--- src/rtl/bcd_counter_nd.sv ---
// N-digit BCD up/down counter with tick prescaler, parallel load,
// wrap flag and active-low 7-segment outputs.
module bcd_counter_nd #(
   parameter int DIGITS   = 4,
   parameter int TICK_DIV = 50_000_000
) (
   input  logic                  clk,
   input  logic                  rst,
   input  logic                  en,
   input  logic                  up,
   input  logic                  load,
   input  logic [4*DIGITS-1:0]   load_val,
   output logic [4*DIGITS-1:0]   bcd,
   output logic                  tick,
   output logic                  wrap,
   output logic [7*DIGITS-1:0]   seg
);

   localparam int PW = (TICK_DIV > 1) ? $clog2(TICK_DIV) : 1;
   localparam logic [PW-1:0] PRE_MAX = PW'(TICK_DIV - 1);

   logic [PW-1:0]       pre;
   logic [4*DIGITS-1:0] nxt;
   logic [4*DIGITS-1:0] load_san;
   logic                nxt_wrap;
   logic                step;

   assign step = en && (pre == PRE_MAX);

   // Ripple carry/borrow; a carry out of the top digit means wrap.
   always_comb begin
      logic       c;
      logic [3:0] d;
      nxt      = '0;
      nxt_wrap = 1'b0;
      c        = 1'b1;
      d        = '0;
      for (int i = 0; i < DIGITS; i++) begin
         d = bcd[4*i +: 4];
         if (!c) begin
            nxt[4*i +: 4] = d;
         end else if (up) begin
            if (d >= 4'd9) begin
               nxt[4*i +: 4] = 4'd0;
            end else begin
               nxt[4*i +: 4] = d + 4'd1;
               c = 1'b0;
            end
         end else begin
            if (d == 4'd0) begin
               nxt[4*i +: 4] = 4'd9;
            end else begin
               nxt[4*i +: 4] = d - 4'd1;
               c = 1'b0;
            end
         end
      end
      nxt_wrap = c;
   end

   always_comb begin
      load_san = '0;
      for (int i = 0; i < DIGITS; i++) begin
         load_san[4*i +: 4] =
            (load_val[4*i +: 4] > 4'd9) ? 4'd0 : load_val[4*i +: 4];
      end
   end

   always_ff @(posedge clk) begin
      if (!rst) begin
         bcd  <= '0;
         pre  <= '0;
         tick <= 1'b0;
         wrap <= 1'b0;
      end else if (load) begin
         bcd  <= load_san;
         pre  <= '0;
         tick <= 1'b0;
         wrap <= 1'b0;
      end else begin
         tick <= 1'b0;
         wrap <= 1'b0;
         if (step) begin
            pre  <= '0;
            bcd  <= nxt;
            tick <= 1'b1;
            wrap <= nxt_wrap;
         end else if (en) begin
            pre <= pre + PW'(1);
         end
      end
   end

   function automatic logic [6:0] seg7(input logic [3:0] d);
      unique case (d)
         4'd0:    seg7 = 7'b0000001;
         4'd1:    seg7 = 7'b1001111;
         4'd2:    seg7 = 7'b0010010;
         4'd3:    seg7 = 7'b0000110;
         4'd4:    seg7 = 7'b1001100;
         4'd5:    seg7 = 7'b0100100;
         4'd6:    seg7 = 7'b0100000;
         4'd7:    seg7 = 7'b0001111;
         4'd8:    seg7 = 7'b0000000;
         4'd9:    seg7 = 7'b0000100;
         default: seg7 = 7'b1111111;
      endcase
   endfunction

   for (genvar g = 0; g < DIGITS; g++) begin : g_seg
      assign seg[7*g +: 7] = seg7(bcd[4*g +: 4]);
   end

endmodule

--- config.mk ---
export PLATFORM = ihp-sg13g2
export DESIGN_NAME = bcd_counter_nd
export DESIGN_NICKNAME = d
export VERILOG_FILES = /design/src/rtl/bcd_counter_nd.sv
export SDC_FILE = /design/constraint.sdc
export NUM_CORES = 1
export LEC_CHECK = 0
export BUFFER_PORTS_ARGS = -buffer_cell sg13g2_buf_1
export CAP_MARGIN = 20
export CELL_PAD_IN_SITES_DETAIL_PLACEMENT = 0
export CELL_PAD_IN_SITES_GLOBAL_PLACEMENT = 1
export CORE_MARGIN = 20
export CORE_UTILIZATION = 30
export DETAILED_ROUTE_END_ITERATION = 12
export PLACE_DENSITY = 0.63
export RECOVER_POWER = 100
export SLEW_MARGIN = 20
export SYNTH_ARGS = -nofsm -noshare
export SYNTH_HDL_FRONTEND = slang
export SYNTH_SLANG_ARGS = --single-unit
--- constraint.sdc ---
create_clock -name clk -period 2.7 [get_ports clk]
set_clock_uncertainty 0.15 [all_clocks]
set_input_delay 0.27 -clock clk [delete_from_list [all_inputs] [get_ports clk]]
set_output_delay 0.27 -clock clk [all_outputs]
set_load 0.05 [all_outputs]
# After elaboration in Yosys (flattened, before gate mapping)

Memory sizes are Yosys's and may differ from the RTL's. A register that Yosys moved wholly into a read port is not among the register bits.
Cells that the tools add are included.

Add/subtract/negate cells: 9
Magnitude comparators: 8
Equal/unequal tests: 1
Mux-type cells: 44
Bitwise operators: 3
Reductions and logical operators: 15

Operators by type and width:

| kind                                                      | count |
|---|---|
| two-way mux 4 bit                                         | 27 |
| two-way mux 16 bit                                        | 2 |
| adder 26 x 1 -> 26 bit (second input constant)            | 1 |
| equality test 26 bit (second input constant)              | 1 |
| adder 4 x 1 -> 4 bit (second input constant)              | 4 |
| greater-or-equal comparator 4 bit (second input constant) | 4 |
| greater-than comparator 4 bit (second input constant)     | 4 |
| zero test 4 bit                                           | 4 |
| subtractor 4 x 1 -> 4 bit (second input constant)         | 4 |
| two-way mux 1 bit                                         | 15 |
| nonzero test 2 bit                                        | 4 |
| AND reduction 2 bit                                       | 3 |
| OR reduction 4 bit                                        | 1 |
| inverter 1 bit                                            | 3 |
| OR reduction 3 bit                                        | 1 |
| OR reduction 2 bit                                        | 1 |
| logical AND 1 bit                                         | 1 |

Register bits after elaboration: 44
Memory bits (read-only): 448
Input port bits: 21
Output and inout bits: 46
Logic and storage cells: 91
Memories: 4

Memory list:

| name             | words | bits a word | rd ports | clocked after memory_dff | wr ports | RTL line | text |
|---|---|---|---|---|---|---|---|
| (name not given) | 16    | 7           | 1        | 1                        | 0        | 95       | `unique case (d)` |
| (name not given) | 16    | 7           | 1        | 1                        | 0        | 95       |  |
| (name not given) | 16    | 7           | 1        | 1                        | 0        | 95       |  |
| (name not given) | 16    | 7           | 1        | 1                        | 0        | 95       |  |

# Longest topological paths before layout

Gate-level depths: netlist of the first run.

Word-level depth: 10
Mapped depth: 12

# Worst setup path before layout of the first run

OpenSTA, ideal clock, no wires.

Path type: flip-flop to flip-flop
From: register bcd[1]
To: register, netlist name seg[10]
Setup time: 121 ps
Arrival: 1657 ps
Data required time: 2429 ps
Setup slack: 773 ps
Cell stages (with the launch flop): 12
Path buffers: 2
Clock period less this slack: 1927 ps
Cell sequence: dfrbpq_1 -> buf_8 -> nor3_2 -> mux2_2 -> and4_1 -> buf_4 -> mux2_1 -> a21oi_2 -> inv_1 -> and2_1 -> or4_2 -> nand3_1

Longest elaborated chain between the ends: 7
Elaborated cells on any way between the ends: 9
Classes of those cells: order compare (1); mux (5); reduce/logical (3)

Ends and longest elaborated chain:

| element                                                              | RTL line | text |
|---|---|---|
| start, declared                                                      | 13       | `output logic [4*DIGITS-1:0] bcd,` |
| start signal, assigned                                               | 76       | `bcd <= load_san;` |
| start signal, assigned                                               | 85       | `bcd <= nxt;` |
| greater-or-equal comparator 4 bit or zero test 4 bit (tied branches) | 43, 50   |  |
| two-way mux 1 bit, on equally long branches                          | 43, 50   |  |
| two-way mux 1 bit *                                                  | 42       | `end else if (up) begin` |
| nonzero test 2 bit (no source line) *                                | -        |  |
| AND reduction 2 bit (no source line) *                               | -        |  |
| two-way mux 4 bit (no source line) * (2 in a row)                    | -        |  |

Every way passes the cells marked *; elsewhere a longest branch is shown, timed or not.
A chain may end at the register's enable or synchronous reset.

# Final worst setup path of the first run

From: register pre[1]
To: register, netlist name seg[10]

Longest elaborated chain between the ends: 6

Ends and longest elaborated chain:

| element                                         | RTL line | text |
|---|---|---|
| start, declared                                 | 22       | `logic [PW-1:0] pre;` |
| start signal, assigned                          | 89       | `pre <= pre + PW'(1);` |
| equality test 26 bit                            | 28       | `assign step = en && (pre == PRE_MAX);` |
| logical AND 1 bit                               | 28       |  |
| nonzero test 2 bit (no source line)             | -        |  |
| AND reduction 2 bit (no source line)            | -        |  |
| two-way mux 4 bit (no source line) (2 in a row) | -        |  |

No other way between the ends.

==> key figures, run 1 <==
Placed design
  • Placed wire-length estimate: 13,600 um
  • Worst slack at placement: 367 ps
  • Port Buffers: 66
  • RD Place Congestion: 0.464

Global routing
  • GRT Metal3 Usage: 0.0834
  • Initial antenna violation count: 0
  • Total GRT Usage: 0.0541
  • Largest net degree at the start of global routing: 17
  • Vias in the first global route: 4,171
  • GR Util Metal4: 0.00281
  • Metal2 Usage GRT: 0.136
  • GRT busiest layer: Metal2
  • First-pass GRT wire length: 26,700 um
  • Congestion Overflow GR: 0

Worst setup path
  • Required @ worst endpoint: 2730 ps
  • Critical path class: register to register
  • CP Capture Type: register
  • CP arrival: 2290 ps
  • Critical Path Fanout Max: 7
  • Critical Path Source Type: register

Timing
  • RSZ-0062 raised after global routing: false
  • Minimum clock period after layout: 2260 ps
  • Worst hold slack: 63.9 ps
  • Max-fanout violation count: 1
  • Total negative slack: 0 ps
  • Slew Viols, Final: 0
  • Final worst setup slack: 439 ps
  • Final hold vios: 0
  • Final setup vio count: 0
  • Final period util: 0.838
  • Worst slew pin tran: 475 ps
  • Slew HR: 0.811
  • Highest Clock Rate: 0.442 GHz

Clock network
  • Setup bufs post-CTS: 0
  • CTS tree: built
  • Resized cells post-CTS: 0
  • Worst-case clock buffer depth: 2
  • Worst-Skew Late Latency: 300 ps
  • CTS HTree Levels: 4
  • Clock sink count: 72
  • Root buffer cell: buf_8
  • Hold-fix buffers, CTS: 0
  • Clock transition at the registers of the reported paths: 30 ps
  • CTS Buf Count: 17

Layout
  • Share of layout cells above drive strength 1: 0.0360
  • Synth-to-layout area growth: 18.4%
  • Util after Layout: 0.368
  • Commonest non-fill, non-tap cells in the layout: 104 x buf_1, 72 x nor2_1, 72 x dfrbpq_1, 72 x tiehi, 41 x o21ai_1
  • Fillers: 1,794
  • Fin nets: 737
  • Ant. Diodes: 0
  • Leading cell type in the layout, fill and taps excluded: buf_1

Detailed routing
  • Via count: 4,166
  • Starting DRT DRC Count: 206
  • Residual DRC: 0
  • Drt total wl: 16,900 um
  • Post-route ant nets: 0
  • Vias/cell: 5.77
  • Pre-antenna DRT Iters: 4
  • WL/cell: 23.4 um

Power
  • LEAKAGE: 1110 nW
  • Combinational power share: 0.123
  • Power Internal: 0.00253 W
  • Power share of the clock group: 0.395
  • Max VDD drop: 3230 uV
  • Net Sw Power: 0.000662 W
  • Power per cell area: 320 nW/um^2
  • Sequential share of power: 0.481
  • Net Sw Frac: 0.207

Yosys
  • Post-synthesis sequential area ratio: 0.418
  • Yosys warnings: 1
  • Synth top area cells: dfrbpq_1 42%, nor2_1 6.0%, o21ai_1 4.4%, a21oi_1 3.6%, nand2_1 3.4%
  • Synth area leader: dfrbpq_1
  • Top cell type's share of synthesized area: 0.418
  • Synthesized area per cell: 14.9 um^2
  • Synth Register Bits: 72
  • Synth unique cells: 40
  • Cells after Synth: 566
  • Syn Std Cell Area: 8430 um^2

Floorplanning
  • Starting density of the core: 0.310
  • Core Region: 27,200 um^2
  • Die footprint: 43,100 um^2
  • FP Rows: 43
  • Tap Count: 0
  • Die H: 208 um
  • Number of I/O pins: 67
  • Die W: 208 um

Status
  • Failing checks: max-fanout violations
  • Status: finished, violations left

Flow run
  • Max Cap Violations: 0

Min path
  • HP Class: primary input to register
==> cell type report <==
class | count | area [um^2] | area share
multi-input cells | 424 | 4250 | 0.426
flip-flops and latches | 72 | 3530 | 0.353
repair buffers | 104 | 755 | 0.0756
clock buffers | 17 | 749 | 0.0750
tie cells | 72 | 523 | 0.0523
inverters | 25 | 138 | 0.0138
clock inverters | 8 | 43.5 | 0.00436
==> final timing paths <==
check | endpoint | start | depth (start not counted) | slack [ps]
min reg2reg | pre[0]$_SDFFE_PP0P_ | pre[0]$_SDFFE_PP0P_ | 2 | 180
min | pre[0]$_SDFFE_PP0P_ | en | 3 | 60
max reg2reg | seg[10]$_DFF_P_ | pre[1]$_SDFFE_PP0P_ | 9 | 440
max | seg[10]$_DFF_P_ | pre[1]$_SDFFE_PP0P_ | 9 | 440
==> sequential cells by signal, indices dropped and copies added, names as in the netlist <==
register / cells
wrap: 1
pre: 26
seg: 28
bcd: 16
tick: 1
==> Yosys cell counts, drive strengths merged <==
| library cell | n |
|---|---|
| tiehi | 1 |
| or3 | 4 |
| a22oi | 11 |
| nor4 | 10 |
| a221oi | 13 |
| a21o | 10 |
| xor2 | 16 |
| or4 | 4 |
| nand3 | 25 |
| or2 | 10 |
| dfrbpq | 72 |
| and2 | 19 |
| nand3b | 3 |
| nor2 | 72 |
| mux2 | 11 |
| and4 | 7 |
| inv | 25 |
| nand2b | 18 |
| nor2b | 15 |
| o21ai | 41 |
| a21oi | 37 |
| buf | 44 |
| nand2 | 39 |
| xnor2 | 15 |
| and3 | 10 |
| nor3 | 22 |
| nand4 | 12 |
==> cells by family (layout without fill, tap and decap cells) <==
| group | after synthesis | count (layout) | share of synthesized area |
|---|---|---|---|
| buf+inv | 69 | 154 | 0.0706 |
| simple gates | 270 | 270 | 0.295 |
| other cells | 1 | 72 | 0.000861 |
| mux | 11 | 11 | 0.0239 |
| xor+xnor | 31 | 31 | 0.0534 |
| compound gates | 112 | 112 | 0.138 |
| flops | 72 | 72 | 0.418 |
==> per-stage QoR <==
step | area [um^2] | total power (W) | instances
floorplan | 8940 | 0.00186 | 637
global placement | 9240 | 0.00195 | 697
detailed placement | 9240 | 0.00195 | 697
CTS | 10000 | 0.00324 | 722
global route | 9980 | 0.00333 | 722
finish | 9980 | 0.00320 | 722
==> metal layers <==
metal	routed length [um]	share of wire	vias to the layer above
Metal1	-	-	2242
Metal2	9050	0.54	1827
Metal3	7260	0.43	97
Metal4	566	0.034	0
Metal5	0	0	-
==> power groups by stage <==
stage	Combinational, W	Clock (W)	Sequential [W]
final	0.000394	0.00126	0.00154
after global placement	0.000398	0	0.00155
after floorplan	0.000209	0	0.00165
after CTS	0.000401	0.00130	0.00154
after detailed placement	0.000399	0	0.00155
after global routing	0.000436	0.00135	0.00154
==> critical path, cell delays in order, from the launching register on <==
cell and delay, ps:
dfrbpq_1 220, nand4_1 160, nor4_1 360, and4_1 370
mux2_1 210, a21oi_1 190, inv_1 90, and2_1 110
or4_2 250, nand3_1 50
Power figures use the tool's default switching activity.
==> inputs of run 2 (changes only) <==
Settings changed: ABC_AREA set to 1, PLACE_DENSITY 0.63 to 0.64.
Clock period 2.7 ns to 2.3 ns, I/O delays scaled along.
==> key figures, run 2 <==
Yosys
  • Synthesized area per cell: 14.2 um^2 (was 14.9 um^2)
  • Synth top area cells: dfrbpq_1 49%, nand2_1 10%, nor2_1 5.3%, nand3_1 4.0%, inv_1 3.7% (was dfrbpq_1 42%, nor2_1 6.0%, o21ai_1 4.4%, a21oi_1 3.6%, nand2_1 3.4%)
  • Area share of xor/xnor cells in the synthesized design: 0.0260 (was 0.0534)
  • Compound-Gate Fraction of Synth Area: 0.0999 (was 0.138)
  • Synth Register Bits: 72 (unchanged)
  • Yosys warnings: 1 (unchanged)
  • Synth unique cells: 30 (was 40)
  • Largest family of logic cells by synthesized area: simple AND/OR/NAND/NOR gates (unchanged)
  • Post-synthesis sequential area ratio: 0.486 (was 0.418)
  • Count leader, synth: nand2_1 (was dfrbpq_1)
  • Synth top cells by count: 102 x nand2_1, 72 x dfrbpq_1, 53 x nor2_1, 50 x inv_1, 32 x nand3_1 (was 72 x dfrbpq_1, 70 x nor2_1, 41 x o21ai_1, 39 x nand2_1, 33 x a21oi_1)
  • Syn Std Cell Area: 7260 um^2 (was 8430 um^2)
  • Top cell type's share of synthesized area: 0.486 (was 0.418)
  • Mux contribution to synthesized area: 0 (was 0.0239)
  • Synth area leader: dfrbpq_1 (unchanged)
  • Synth Flop Type: dfrbpq_1 (unchanged)
  • Cells after Synth: 511 (was 566)
  • Simple-Gate Fraction of Synth Area: 0.327 (was 0.295)

Worst setup path
  • CP max stage cell: dfrbpq_1 (was and4_1)
  • CP arrival: 1880 ps (was 2290 ps)
  • Critical Path Fanout Max: 7 (unchanged)
  • Most used cell, CP: nand2_1
  • Required @ worst endpoint: 2330 ps (was 2730 ps)
  • Critical path class: register to register (unchanged)
  • Crit-path cells: nand2_1 > nand2b_2 > nor2_1 > nand2_1 > nor2_1 > inv_1 > nand2_1 > o21ai_1 > nor2b_1 > nand2_1 > nand2b_1 > nand3_1 (was nand4_1 > nor4_1 > and4_1 > mux2_1 > a21oi_1 > inv_1 > and2_1 > or4_2 > nand3_1)
  • CP Capture Type: register (unchanged)
  • Critical Path Source Type: register (unchanged)
  • Slowest stage delay, CP: 210 ps (was 370 ps)

Detailed routing
  • Residual DRC: 0 (unchanged)
  • Via count: 3,432 (was 4,166)
  • Pre-antenna DRT Iters: 4 (unchanged)
  • WL/cell: 19.8 um (was 23.4 um)
  • Starting DRT DRC Count: 136 (was 206)
  • Vias/cell: 5.11 (was 5.77)
  • Post-route ant nets: 0 (unchanged)
  • Drt total wl: 13,300 um (was 16,900 um)

Floorplanning
  • Die H: 196 um (was 208 um)
  • Die footprint: 38,300 um^2 (was 43,100 um^2)
  • Die W: 196 um (was 208 um)
  • Number of I/O pins: 67 (unchanged)
  • FP Rows: 40 (was 43)
  • Tap Count: 0 (unchanged)
  • Core Region: 23,400 um^2 (was 27,200 um^2)
  • Starting density of the core: 0.310 (about the same)

Power
  • LEAKAGE: 940 nW (was 1110 nW)
  • Max VDD drop: 6420 uV (was 3230 uV)
  • Power Internal: 0.00298 W (was 0.00253 W)
  • Combinational power share: 0.123 (about the same)
  • Net Sw Power: 0.000802 W (was 0.000662 W)
  • Power per cell area: 421 nW/um^2 (was 320 nW/um^2)
  • Power share of the clock group: 0.393 (was 0.395)
  • Sequential share of power: 0.484 (was 0.481)
  • Net Sw Frac: 0.212 (was 0.207)

Clock network
  • Hold-fix buffers, CTS: 0 (unchanged)
  • Worst-Skew Late Latency: 300 ps (about the same)
  • Clock transition at the registers of the reported paths: 30 ps (about the same)
  • CTS Buf Count: 17 (unchanged)
  • Setup bufs post-CTS: 0 (unchanged)
  • Root buffer cell: buf_8 (unchanged)
  • CTS HTree Levels: 4 (unchanged)
  • Worst-case clock buffer depth: 2 (unchanged)
  • CTS tree: built (unchanged)
  • Clock sink count: 72 (unchanged)
  • Resized cells post-CTS: 0 (unchanged)

Layout
  • Share of layout cells above drive strength 1: 0.0849 (was 0.0360)
  • Max reg flops: 28 (unchanged)
  • Commonest non-fill, non-tap cells in the layout: 104 x nand2_1, 74 x buf_1, 72 x dfrbpq_1, 72 x tiehi, 58 x inv_1 (was 104 x buf_1, 72 x nor2_1, 72 x dfrbpq_1, 72 x tiehi, 41 x o21ai_1)
  • Fin nets: 686 (was 737)
  • Ant. Diodes: 0 (unchanged)
  • Final Non-Filler Cells: 671 (was 722)
  • Synth-to-layout area growth: 23.7% (was 18.4%)
  • Leading cell type in the layout, fill and taps excluded: nand2_1 (was buf_1)

Timing
  • Total negative slack: 0 ps (unchanged)
  • Slew Viols, Final: 0 (unchanged)
  • RSZ-0062 raised after global routing: false (unchanged)
  • Final hold vios: 0 (unchanged)
  • Final period util: 0.808 (was 0.838)
  • Final setup vio count: 0 (unchanged)
  • Minimum clock period after layout: 1860 ps (was 2260 ps)
  • Worst slew pin tran: 252 ps (was 475 ps)
  • Max-fanout violation count: 1 (unchanged)
  • Worst hold slack: 52.6 ps (was 63.9 ps)
  • Highest Clock Rate: 0.538 GHz (was 0.442 GHz)
  • Slew HR: 0.900 (was 0.811)

Min path
  • HP Class: primary input to register (unchanged)

Status
  • Status: finished, violations left (unchanged)
  • Failing checks: max-fanout violations (unchanged)

Global routing
  • GR Util Metal4: 0 (was 0.00281)
  • Vias in the first global route: 3,519 (was 4,171)
  • GRT Metal3 Usage: 0.0742 (was 0.0834)
  • Total GRT Usage: 0.0484 (was 0.0541)
  • Initial antenna violation count: 0 (unchanged)
  • Metal2 Usage GRT: 0.125 (was 0.136)
  • Congestion Overflow GR: 0 (unchanged)
  • Largest net degree at the start of global routing: 17 (unchanged)
  • First-pass GRT wire length: 21,100 um (was 26,700 um)
  • GRT busiest layer: Metal2 (unchanged)

Flow run
  • Max Cap Violations: 0 (unchanged)

Placed design
  • RD Place Congestion: 0.516 (was 0.464)
  • Port Buffers: 66 (unchanged)
  • Placed wire-length estimate: 10,800 um (was 13,600 um)
  • Placed Cells: 646 (was 697)
[run 2: worst max-delay path, delay by kind of cell, from the launching register on]
family                 cells  cell delay, ps
AO/OA/AOI/OAI              1              90
buffers and inverters      1             120
flip-flops                 1             210
AND/OR/NAND/NOR           10            1150
[run 2: routing by layer]
metal | up-vias | wire [um]
Metal5 | - | 0
Metal4 | 0 | 128
Metal3 | 34 | 5540
Metal2 | 1450 | 7600
Metal1 | 1948 | -
[run 2: layout make-up]
type,count,area [um^2]
clock buffers,17,749
flip-flops and latches,72,3530
fillers,1533,14500
multi-input cells,368,3250
repair buffers,74,537
inverters,60,352
clock inverters,8,43.5
tie cells,72,523
[run 2: cells by family (layout without fill, tap and decap cells)]
logic type,count (synthesis),in the layout
AOI/OAI and AO/OA,74,74
xor gates and xnor gates,13,13
buffers and inverters,70,159
DFF,72,72
other,1,72
and+or+nand+nor,281,281
[run 2: stage by stage]
step | utilization | area (um^2) | power (W) | setup WS (ps)
after CTS | 0.385 | 9020 | 0.00383 | 519
final | 0.383 | 8980 | 0.00378 | 443
after global routing | 0.383 | 8980 | 0.00393 | 168
after floorplan | - | 7780 | 0.00221 | 620
after detailed placement | 0.351 | 8230 | 0.00232 | 403
after global placement | 0.351 | 8230 | 0.00232 | 439
[run 2: final timing paths]
check | startpoint | end | slack, ps | cells past startpoint
max | pre[12]$_SDFFE_PP0P_ | seg[3]$_DFF_P_ | 440 | 12
min | en | pre[0]$_SDFFE_PP0P_ | 50 | 3
max reg2reg | pre[12]$_SDFFE_PP0P_ | seg[3]$_DFF_P_ | 440 | 12
min reg2reg | pre[6]$_SDFFE_PP0P_ | pre[6]$_SDFFE_PP0P_ | 140 | 2
[run 2: power groups by stage]
stage / Sequential [W] / Clock [W] / Combinational (W)
final: 0.00183 / 0.00149 / 0.000464
after global routing: 0.00184 / 0.00158 / 0.000511
after CTS: 0.00183 / 0.00153 / 0.000474
after detailed placement: 0.00185 / 0 / 0.000472
after global placement: 0.00185 / 0 / 0.000475
after floorplan: 0.00200 / 0 / 0.000208
